==> src/rtl/serial_adder_n.sv <==
`default_nettype none
// =============================================================================
// Module   : serial_adder_n
// Brief    : Multi-cycle WIDTH-bit adder, DIGIT bits per clock, start/busy/done.
//            Optional macro SERADD_SUB_EN adds a 'sub' port (a - b mod 2^WIDTH).
// Revision : 1.0 - initial release
// =============================================================================
module serial_adder_n #(
  parameter int WIDTH = 8,
  parameter int DIGIT = 1
) (
  input  logic             clk,
  input  logic             rst,
  input  logic             start,
  input  logic [WIDTH-1:0] a,
  input  logic [WIDTH-1:0] b,
  input  logic             c_in,
`ifdef SERADD_SUB_EN
  input  logic             sub,
`endif
  output logic             busy,
  output logic             done,
  output logic [WIDTH-1:0] s,
  output logic             c_out
);

  localparam int NSTEP = WIDTH / DIGIT;
  localparam int CW    = $clog2(NSTEP) + 1;

  generate
    if (WIDTH < 1 || DIGIT < 1 || (WIDTH % DIGIT) != 0) begin : g_bad_param
      $error("serial_adder_n: WIDTH must be >= 1 and a multiple of DIGIT");
    end
  endgenerate

  typedef enum logic [1:0] {
    ST_IDLE = 2'd0,
    ST_RUN  = 2'd1,
    ST_DONE = 2'd2
  } state_t;

  state_t           r_state;
  state_t           w_state_next;
  logic [WIDTH-1:0] r_a;
  logic [WIDTH-1:0] r_b;
  logic [WIDTH-1:0] r_acc;
  logic             r_cy;
  logic [CW-1:0]    r_cnt;
  logic [DIGIT:0]   w_sum;
  logic [WIDTH-1:0] w_acc_next;
  logic [WIDTH-1:0] w_b_in;
  logic             w_cin;
  logic             w_load;

`ifdef SERADD_SUB_EN
  // Subtraction as a + ~b + 1; c_out=1 then means no borrow.
  assign w_b_in = sub ? ~b : b;
  assign w_cin  = sub ? 1'b1 : c_in;
`else
  assign w_b_in = b;
  assign w_cin  = c_in;
`endif

  assign w_load = start && (r_state == ST_IDLE || r_state == ST_DONE);
  assign w_sum  = {1'b0, r_a[DIGIT-1:0]} + {1'b0, r_b[DIGIT-1:0]} + {{DIGIT{1'b0}}, r_cy};

  generate
    if (DIGIT == WIDTH) begin : g_shift_single
      assign w_acc_next = w_sum[DIGIT-1:0];
    end else begin : g_shift_multi
      assign w_acc_next = {w_sum[DIGIT-1:0], r_acc[WIDTH-1:DIGIT]};
    end
  endgenerate

  always_ff @(posedge clk or posedge rst) begin
    if (rst) r_state <= ST_IDLE;
    else     r_state <= w_state_next;
  end

  always_comb begin
    w_state_next = r_state;
    case (r_state)
      ST_IDLE: if (start) w_state_next = ST_RUN;
      ST_RUN:  if (r_cnt == '0) w_state_next = ST_DONE;
      ST_DONE: w_state_next = start ? ST_RUN : ST_IDLE;
      default: w_state_next = ST_IDLE;
    endcase
  end

  assign busy = (r_state == ST_RUN);
  assign done = (r_state == ST_DONE);

  always_ff @(posedge clk or posedge rst) begin
    if (rst) begin
      r_a   <= '0;
      r_b   <= '0;
      r_acc <= '0;
      r_cy  <= 1'b0;
      r_cnt <= '0;
      s     <= '0;
      c_out <= 1'b0;
    end else if (w_load) begin
      r_a   <= a;
      r_b   <= w_b_in;
      r_cy  <= w_cin;
      r_cnt <= CW'(NSTEP - 1);
    end else if (r_state == ST_RUN) begin
      r_a   <= r_a >> DIGIT;
      r_b   <= r_b >> DIGIT;
      r_cy  <= w_sum[DIGIT];
      r_acc <= w_acc_next;
      // Result registers only move on the final digit, so they hold during RUN.
      if (r_cnt == '0) begin
        s     <= w_acc_next;
        c_out <= w_sum[DIGIT];
      end else begin
        r_cnt <= r_cnt - CW'(1);
      end
    end
  end

endmodule
`default_nettype wire

==> config.mk <==
export PLATFORM = asap7
export DESIGN_NAME = serial_adder_n
export DESIGN_NICKNAME = d
export VERILOG_FILES = /design/src/rtl/serial_adder_n.sv
export SDC_FILE = /design/constraint.sdc
export NUM_CORES = 1
export LEC_CHECK = 0
export BUFFER_PORTS_ARGS = -buffer_cell BUFx2_ASAP7_75t_R
export CORE_ASPECT_RATIO = 0.8
export CORE_MARGIN = 1
export CORE_UTILIZATION = 51
export CORNER = BC
export DETAILED_ROUTE_END_ITERATION = 7
export PLACE_DENSITY = 0.77
export SLEW_MARGIN = 20
export SYNTH_ARGS = -nofsm -noshare
export SYNTH_HDL_FRONTEND = slang
export SYNTH_SLANG_ARGS = --single-unit
==> constraint.sdc <==
# times in ps, capacitances in fF
create_clock -name clk -period 160 [get_ports clk]
set_clock_uncertainty 20 [all_clocks]
set_input_delay 8 -clock clk [delete_from_list [all_inputs] [get_ports clk]]
set_output_delay 8 -clock clk [all_outputs]
set_load 2 [all_outputs]
==> out/metrics.yaml, run 1 <==
status: "finished with violations"
violations: "setup timing"
ir_drop_uv: 13600
num_vias: 2579
cts-htree-levels: 2
ys_async_sr_fraction: 1.00
worstSetupEndpointType: "primary output"
yosys_warnings: 1
layout_setup_ws_ps: -25.2
crit_buf_inv: 4
synth_top_area_frac: 0.532
cts_tree: "done"
yosys-top-cells-area: "DFFASRHQNx1 53%, AOI21x1 9.2%, AND3x1 5.7%, INVx1 5.2%, AND5x1 3.8%"
crit_start: "r_state[1]$_DFFE_PP0P_"
min_period_ps: 185
nNetsFinal: 352
slew_headroom: 0.712
cp.depth: 5
drtAntennaViolNets: 0
area_delta_synth_final_pct: 47.5
fill_cells: 244
fmax_mhz: 5400
grt_setup_unrepaired: "yes"
r2r_end: "s[0]$_DFFE_PP0P_"
p_per_area_nw_per_um2: 50900
reg2regPathDepth: 6
syn_area_um2: 27.8
die_x_um: 10.3
ys_seq_area_frac: 0.532
yosysTopAreaCell: "DFFASRHQNx1"
place_inst: 299
clk_latency_ps: 42
cpMostUsedCell: "BUFx6f"
path_clk_slew_ps: 30
critPathLaunchType: "flip-flop"
io_buffers: 30
start_util: 0.523
cts_root_buffer: "BUFx2"
dr.first_iter.drc_count: 71
cp_slowest_cell: "DFFASRHQNx1"
coreArea_um2: 53.2
grt_overflow: 0
synth.avg_cell_area_um2: 0.156
place.gp.congestion: 0.541
worstHoldStart: "a[0]"
seqCellArea_um2: 14.8
die_area_um2: 88.2
std_cell_rows: 24
layout-drive-gt1-share: 0.452
crit_end: "done"
crit_arrival_ps: 157
fin_crit_sh: 1.16
timing.final.hold_violations: 0
cts_num_sinks: 39
crit_type: "flip-flop to primary output"
reg2reg_slack_ps: -23
holdCritPathClass: "primary input to flip-flop"
r2r_start: "r_state[1]$_DFFE_PP0P_"
dp_slack_ps: -8.04
io_pins: 31
critPathTopFamily: "flip-flops"
multiInputGateArea_um2: 10.5
track_usage: 0.101
wire_per_inst_um: 1.94
drc: 0
maxCapViolCount: 0
ys_seq_elements: 39
grt_pass1_wl_mm: 1.09
tightest_slew_ps: 92.1
diodes: 0
grt_pass1_vias: 2266
yosysMostFrequentCell: "DFFASRHQNx1"
cts.path.max_buffers: 2
grt_max_degree: 40
vias_per_cell: 6.79
netlist_top_cells_count: "39 x DFFASRHQNx1, 33 x INVx1, 22 x AOI21x1, 18 x AND3x1, 9 x AND5x1"
cp_max_fo: 3
dpl.hpwl_um: 382
power_leakage_uw: 0.0207
yosysUniqueCellTypes: 28
final_cells: 380
slew_viol_final: 0
critical_path.max_stage_delay_ps: 54
final.setup.tns_ps: -502
die_y_um: 8.60
path_cells: "BUFx3, INVx4, BUFx6f, AND2x4, BUFx6f"
dr.pass1.iters: 4
synth_flop_cell: "DFFASRHQNx1"
routed_wl_um: 738
setup_violations: 41
numCtsBuffers: 5
syn_inst: 178
critPathRequiredTime_ps: 132
==> worst min path at each step <==
stage	cells after the start	slack (ps)	endpoint
after floorplan	1	-7	r_b[7]$_DFFE_PP0P_
after global placement	2	5	r_b[7]$_DFFE_PP0P_
after detailed placement	2	5	r_b[7]$_DFFE_PP0P_
after CTS	5	0.9	r_a[7]$_DFFE_PP0P_
after global routing	7	2	r_a[0]$_DFFE_PP0P_
final	7	3	r_a[0]$_DFFE_PP0P_
==> placed cells by master, fill, tap and decap left out, drive strengths merged <==
| cell | count |
|---|---|
| AOI21 | 22 |
| BUF | 126 |
| AO21 | 2 |
| FA | 1 |
| OA21 | 3 |
| AO32 | 7 |
| INV | 37 |
| NAND2 | 4 |
| TIEHI | 39 |
| AND4 | 1 |
| OR3 | 1 |
| NAND3 | 1 |
| AO221 | 10 |
| DFFASRHQN | 39 |
| OAI21 | 2 |
| AND3 | 18 |
| OA211 | 3 |
| AND5 | 9 |
| OR4 | 2 |
| AND2 | 4 |
| AO31 | 1 |
==> final cells by class <==
cell class | count | area share
Sequential cell | 39 | 0.361
Multi-Input combinational cell | 91 | 0.257
Timing Repair Buffer | 119 | 0.245
Tie cell | 39 | 0.0416
Inverter | 36 | 0.0413
Tap cell | 48 | 0.0341
Clock buffer | 7 | 0.0188
Clock inverter | 1 | 0.00178
==> through the flow <==
step	hold WS, ps	util	instance area, um^2	power [uW]
final	2.61	0.771	41.0	2090
after global routing	2.45	0.771	41.0	2140
after CTS	0.912	0.752	40.0	1980
after detailed placement	5.45	0.633	33.7	1650
after global placement	5.12	0.633	33.7	1640
after floorplan	-6.64	-	29.6	1450
==> worst min-delay path: cells and delay by family <==
family / cells / cell delay [ps]
AO/OA/AOI/OAI: 2 / 21
buffers and inverters: 5 / 50
==> cell families (layout without fill, tap and decap cells) <==
kind of cell,count (synthesis),after routing,synth area share
AO/OA/AOI/OAI,49,50,0.219
adder cells (fa/ha/maj),1,1,0.00734
buffers and inverters,48,163,0.0986
flip-flops,39,39,0.532
other,1,39,0.00157
AND/OR/NAND/NOR,40,40,0.142
==> state kept, by name, summed over array words and instances (netlist names) <==
register and flops:
c_out 1, r_a 8, r_acc 7, r_b 8, r_cnt 4, r_cy 1
r_state 2, s 8
==> power by group <==
group	switching [uW]	total, uW	internal (uW)
sequential	143	762	619
clock	131	247	116
combinational	529	1080	549
total	803	2090	1280
==> what timing repair did <==
action | in CTS | in global routing
gates resized for setup | 17 | 13
hold endpoints to repair | 59 | 1
setup buffers | 6 | 7
pin swaps | 1 | 15
hold buffers | 59 | 1
setup endpoints to repair | 36 | 41
cloned | 2 | 1
==> layer usage <==
metal | routed length, um | part of all wire | vias to the layer above | GRT usage
M3 | 378 | 0.51 | 257 | 0.197
M4 | 88 | 0.12 | 49 | 0.0249
M7 | 0 | 0 | - | 0
M1 | - | - | 891 | -
M5 | 46 | 0.062 | 0 | 0.0453
M2 | 226 | 0.31 | 1382 | 0.228
M6 | 0 | 0 | 0 | 0
Power figures use the tool's default switching activity.
==> inputs of run 2 (changes only) <==
CORE_UTILIZATION = 39   (was 51)
PLACE_DENSITY = not set   (was 0.77)
==> run 2 against run 1 <==
Compared with the run above:
- the flow still finishes with violations (setup timing)
- global-route usage fell by 2.9 points
- critical path depth is the same
- sequential power is 2% lower
- via count shrank 6.7%
- routed wire length is 16% lower
- cell area did not move
- sequential share of layout area did not move
- critical endpoint is now s[2]$_DFFE_PP0P_
- largest cell class unchanged
- largest power group unchanged
- highest routed layer unchanged
==> out/metrics.yaml, run 2 (synthesized netlist as in run 1, its figures left out) <==
dr_wl_m3_um: 299
routed_wl_um: 617
vias_per_cell: 6.23
place.gp.congestion: 0.525
crit_type: "flip-flop to flip-flop"
cp_max_fo: 10
top_regs: "r_a (8), r_b (8), s (8)"
maxCapViolCount: 0
cts-htree-levels: 2
final_cells: 386
final_area_um2: 41.0
power_leakage_uw: 0.0204
diodes: 0
die_y_um: 9.55
std_cell_rows: 27
numCtsBuffers: 5
grt_overflow: 0
layout_commonest_cell: "BUFx2"
grt_pass1_wl_mm: 1.01
p_per_area_nw_per_um2: 50100
m2_length_um: 247
dr.first_iter.drc_count: 42
critPathRequiredTime_ps: 166
die_x_um: 11.4
place_area_um2: 34.0
wl_m4_um: 45
min_period_ps: 180
clk_latency_ps: 39
setup_violations: 33
slew_headroom: 0.721
coreArea_um2: 68.5
nNetsFinal: 352
tightest_slew_ps: 89.4
path_clk_slew_ps: 27
dr.pass1.iters: 4
holdCritPathClass: "primary input to flip-flop"
num_vias: 2405
layout_setup_ws_ps: -20.3
crit_arrival_ps: 187
status: "finished with violations"
dpl.hpwl_um: 378
violations: "setup timing"
timing.final.hold_violations: 0
grt_pass1_vias: 2264
cts.path.max_buffers: 2
holdWs_ps: 4.72
ir_drop_uv: 11000
fin_crit_sh: 1.13
fmax_mhz: 5550
cts_root_buffer: "BUFx2"
io_pins: 31
fin_util: 0.599
layout-drive-gt1-share: 0.449
worstSetupEndpointType: "flip-flop"
wire_per_inst_um: 1.60
slew_viol_final: 0
area_delta_synth_final_pct: 47.5
track_usage: 0.0720
place_inst: 307
critPathLaunchType: "flip-flop"
grt_setup_unrepaired: "yes"
io_buffers: 30
grt_max_degree: 40
mostFrequentLayoutCells: "94 x BUFx2, 39 x DFFASRHQNx1, 39 x TIEHIx1, 32 x INVx1, 22 x AOI21x1"
start_util: 0.406
cts_num_sinks: 39
drtAntennaViolNets: 0
cts_tree: "done"
drc: 0
die_area_um2: 109
[run 2: cell types whose count changed in the layout (fill, tap and decap cells not counted)]
cell,change
AND2x2,+1
INVx1,+1
BUFx8,-1
AND2x4,-1
INVx2,-1
INVx3,-1
BUFx3,+2
BUFx6f,-1
BUFx4f,+1
[run 2: final timing paths]
kind	start	endpoint	slack [ps]	cells after the start
worst max-delay path	r_state[0]$_DFFE_PP0P_	s[2]$_DFFE_PP0P_	-20	5
worst min-delay path	b[6]	r_b[6]$_DFFE_PP0P_	5	6
worst max register to register	r_state[0]$_DFFE_PP0P_	s[2]$_DFFE_PP0P_	-20	5
worst min register to register	r_a[2]$_DFFE_PP0P_	r_a[2]$_DFFE_PP0P_	20	1
max in group asynchronous	rst	r_b[4]$_DFFE_PP0P_	88	6
min in group asynchronous	rst	r_acc[5]$_DFFE_PP0P_	8	6
[run 2: routing by layer]
| layer | share of wire | global-route usage |
|---|---|---|
| M7 | 0 | 0 |
| M6 | 0 | 0 |
| M5 | 0.041 | 0.0241 |
| M4 | 0.073 | 0.0213 |
| M3 | 0.48 | 0.138 |
| M2 | 0.40 | 0.169 |
[run 2: report_power, final]
part	switching, uW	internal [uW]	leakage [uW]
clock	122	100	0.000533
sequential	131	619	0.00462
combinational	514	568	0.0152
[run 2: repair_timing]
item                                    CTS  global route
gates resized for setup                  14             7
hold endpoints to repair                 57             1
pin swaps                                10             2
endpoints found under the setup margin   29            40
setup buffers                             9             2
hold buffers                             58             1
cloned                                    1             0
[run 2: cell type report]
cell class	count	area, um^2
Fill cell	376	27.5
Sequential cell	39	14.8
Multi-Input combinational cell	91	10.5
Timing Repair Buffer	119	10.0
Tie cell	39	1.71
Inverter	36	1.68
Tap cell	54	1.57
Clock buffer	8	0.744
[run 2: worst max-delay path, stage by stage, from the launching register on]
cell and delay (ps):
DFFASRHQNx1 54, BUFx6f 20, BUFx6f 15, OR4x1 25
BUFx6f 18, AOI21x1 11
[run 2: metrics by stage]
step | setup WS [ps] | total power (uW) | TNS, ps
finish | -20.3 | 2050 | -502
global route | -24.0 | 2120 | -602
CTS | -18.0 | 2000 | -439
detailed placement | -5.99 | 1660 | -75.2
global placement | -4.27 | 1650 | -50.3
floorplan | -7.62 | 1450 | -34.8
==> inputs of run 3 (changes only) <==
CELL_PAD_IN_SITES_DETAIL_PLACEMENT = 0   (was not set)
CELL_PAD_IN_SITES_GLOBAL_PLACEMENT = 1   (was not set)
CORE_MARGIN = 2.5   (was 1)
PLACE_DENSITY_LB_ADDON = 0.1   (was not set)
==> run 3 against run 2 <==
Compared with the run above:
- the flow still finishes with violations (setup timing)
- die area rose by 66%
- fmax rose by 0.23%
- sequential power fell by 0.7%
- worst hold slack got worse by 0.062 ps
- global-route usage fell by 2.5 points
- critical path type unchanged
- highest routed layer unchanged
==> out/metrics.yaml, run 3 (synthesized netlist as in run 1, its figures left out) <==
p_int_uw: 1320
fin_crit_sh: 1.12
multiInputGateArea_um2: 10.5
crit_arrival_ps: 186
nNetsFinal: 361
status: "finished with violations"
place.gp.congestion: 0.520
maxCapViolCount: 0
m4_usage: 0.0135
dp_slack_ps: -3.02
die_x_um: 14.4
seqCellArea_um2: 14.8
grt_pass1_vias: 2249
io_buffers: 30
die_area_um2: 181
sw_frac_of_total: 0.372
slew_headroom: 0.721
tightest_slew_ps: 89.3
drc: 0
p_seq_frac: 0.354
final_cells: 395
area_delta_synth_final_pct: 51.6
cp_slowest_cell: "DFFASRHQNx1"
track_usage: 0.0466
power_frac_clock: 0.106
grt_overflow: 0
crit_buf_inv: 3
cts_tree: "done"
numCtsBuffers: 5
cp_max_fo: 9
slew_viol_final: 0
layout_commonest_cell: "BUFx2"
cts_num_sinks: 39
final_area_um2: 42.2
layout_setup_ws_ps: -19.9
dr.first_iter.drc_count: 39
critical_path.max_stage_delay_ps: 47
clk_latency_ps: 40
wire_per_inst_um: 1.76
vias_per_cell: 6.04
place_inst: 309
worstSetupEndpointType: "flip-flop"
std_cell_rows: 27
diodes: 0
cpMostUsedCell: "BUFx3"
fmax_mhz: 5560
grt_max_degree: 40
cts-htree-levels: 2
m2_usage: 0.110
use_m3: 0.0882
busiest_layer: "M2"
coreArea_um2: 68.5
critPathRequiredTime_ps: 166
timing.final.hold_violations: 0
pwr-share-comb: 0.540
drtAntennaViolNets: 0
top_regs: "r_a (8), r_b (8), s (8)"
grt_setup_unrepaired: "yes"
start_util: 0.406
mostFrequentLayoutCells: "95 x BUFx2, 39 x DFFASRHQNx1, 39 x TIEHIx1, 31 x INVx1"
dr.pass1.iters: 3
p_switching_uw: 782
grt_pass1_wl_mm: 1.12
critPathTopFamily: "compound AO/OA/AOI/OAI gates"
cts_root_buffer: "BUFx2"
holdCritPathClass: "primary input to flip-flop"
final.setup.tns_ps: -426
path_clk_slew_ps: 28
cts.path.max_buffers: 2
routed_wl_um: 695
io_pins: 31
min_period_ps: 180
ir_drop_uv: 10500
violations: "setup timing"
crit_type: "flip-flop to flip-flop"
p_per_area_nw_per_um2: 49900
power_leakage_uw: 0.0216
dpl.hpwl_um: 431
die_y_um: 12.6
place_area_um2: 34.2
critPathLaunchType: "flip-flop"
num_vias: 2387
setup_violations: 33
fill_cells: 379
path_cells: "BUFx3, BUFx6f, BUFx3, AO21x1, OA211x2, OAI21x1"
layout-drive-gt1-share: 0.463
==> run 3: final timing paths <==
check,cells after the start,startpoint,slack (ps),endpoint
max,6,r_state[1]$_DFFE_PP0P_,-20,r_cnt[1]$_DFFE_PP0P_
min,6,c_in,5,r_cy$_DFFE_PP0P_
max reg2reg,6,r_state[1]$_DFFE_PP0P_,-20,r_cnt[1]$_DFFE_PP0P_
min reg2reg,1,r_acc[1]$_DFFE_PP0P_,19,r_acc[1]$_DFFE_PP0P_
max in group asynchronous,6,rst,86,r_cnt[3]$_DFFE_PP0P_
min in group asynchronous,6,rst,8,s[6]$_DFFE_PP0P_
==> run 3: worst register-to-register path: cells and delay by family, from the launching register on <==
kind / cells / stage delay, ps
compound gates: 3 / 51
flops: 1 / 47
buf+inv: 3 / 49
==> run 3: area by class of cell <==
cell class,instances,area share
Sequential cell,39,0.351
Timing Repair Buffer,128,0.264
Multi-Input combinational cell,91,0.249
Tie cell,39,0.0405
Inverter,36,0.0401
Tap cell,54,0.0374
Clock buffer,7,0.0159
Clock inverter,1,0.00208
==> run 3: power by group through the flow <==
| stage | clock, uW | combinational [uW] | sequential (uW) |
|---|---|---|---|
| finish | 223 | 1130 | 745 |
| global route | 236 | 1180 | 755 |
| CTS | 225 | 1040 | 743 |
| detailed placement | 0 | 901 | 759 |
| global placement | 0 | 901 | 757 |
| floorplan | 0 | 699 | 750 |
==> run 3: routing by layer <==
layer | share of wire | wire [um] | vias to the layer above
M1 | - | - | 909
M2 | 0.41 | 283 | 1320
M3 | 0.47 | 328 | 131
M4 | 0.083 | 58 | 27
M5 | 0.035 | 24 | 0
M6 | 0 | 0 | 0
M7 | 0 | 0 | -
==> run 3: through the flow <==
stage	power, uW	utilization	hold WS (ps)
floorplan	1450	-	-6.64
global placement	1660	0.500	6.04
detailed placement	1660	0.500	6.18
CTS	2010	0.600	3.32
global route	2180	0.615	5.06
finish	2100	0.615	4.66
==> run 3: timing repair <==
item | CTS | global route
pin swaps | 13 | 7
setup endpoints to repair | 30 | 39
hold buffers | 61 | 0
gates cloned | 2 | 1
setup buffers | 10 | 4
endpoints found under the hold margin | 59 | 0
gates resized for setup | 17 | 14
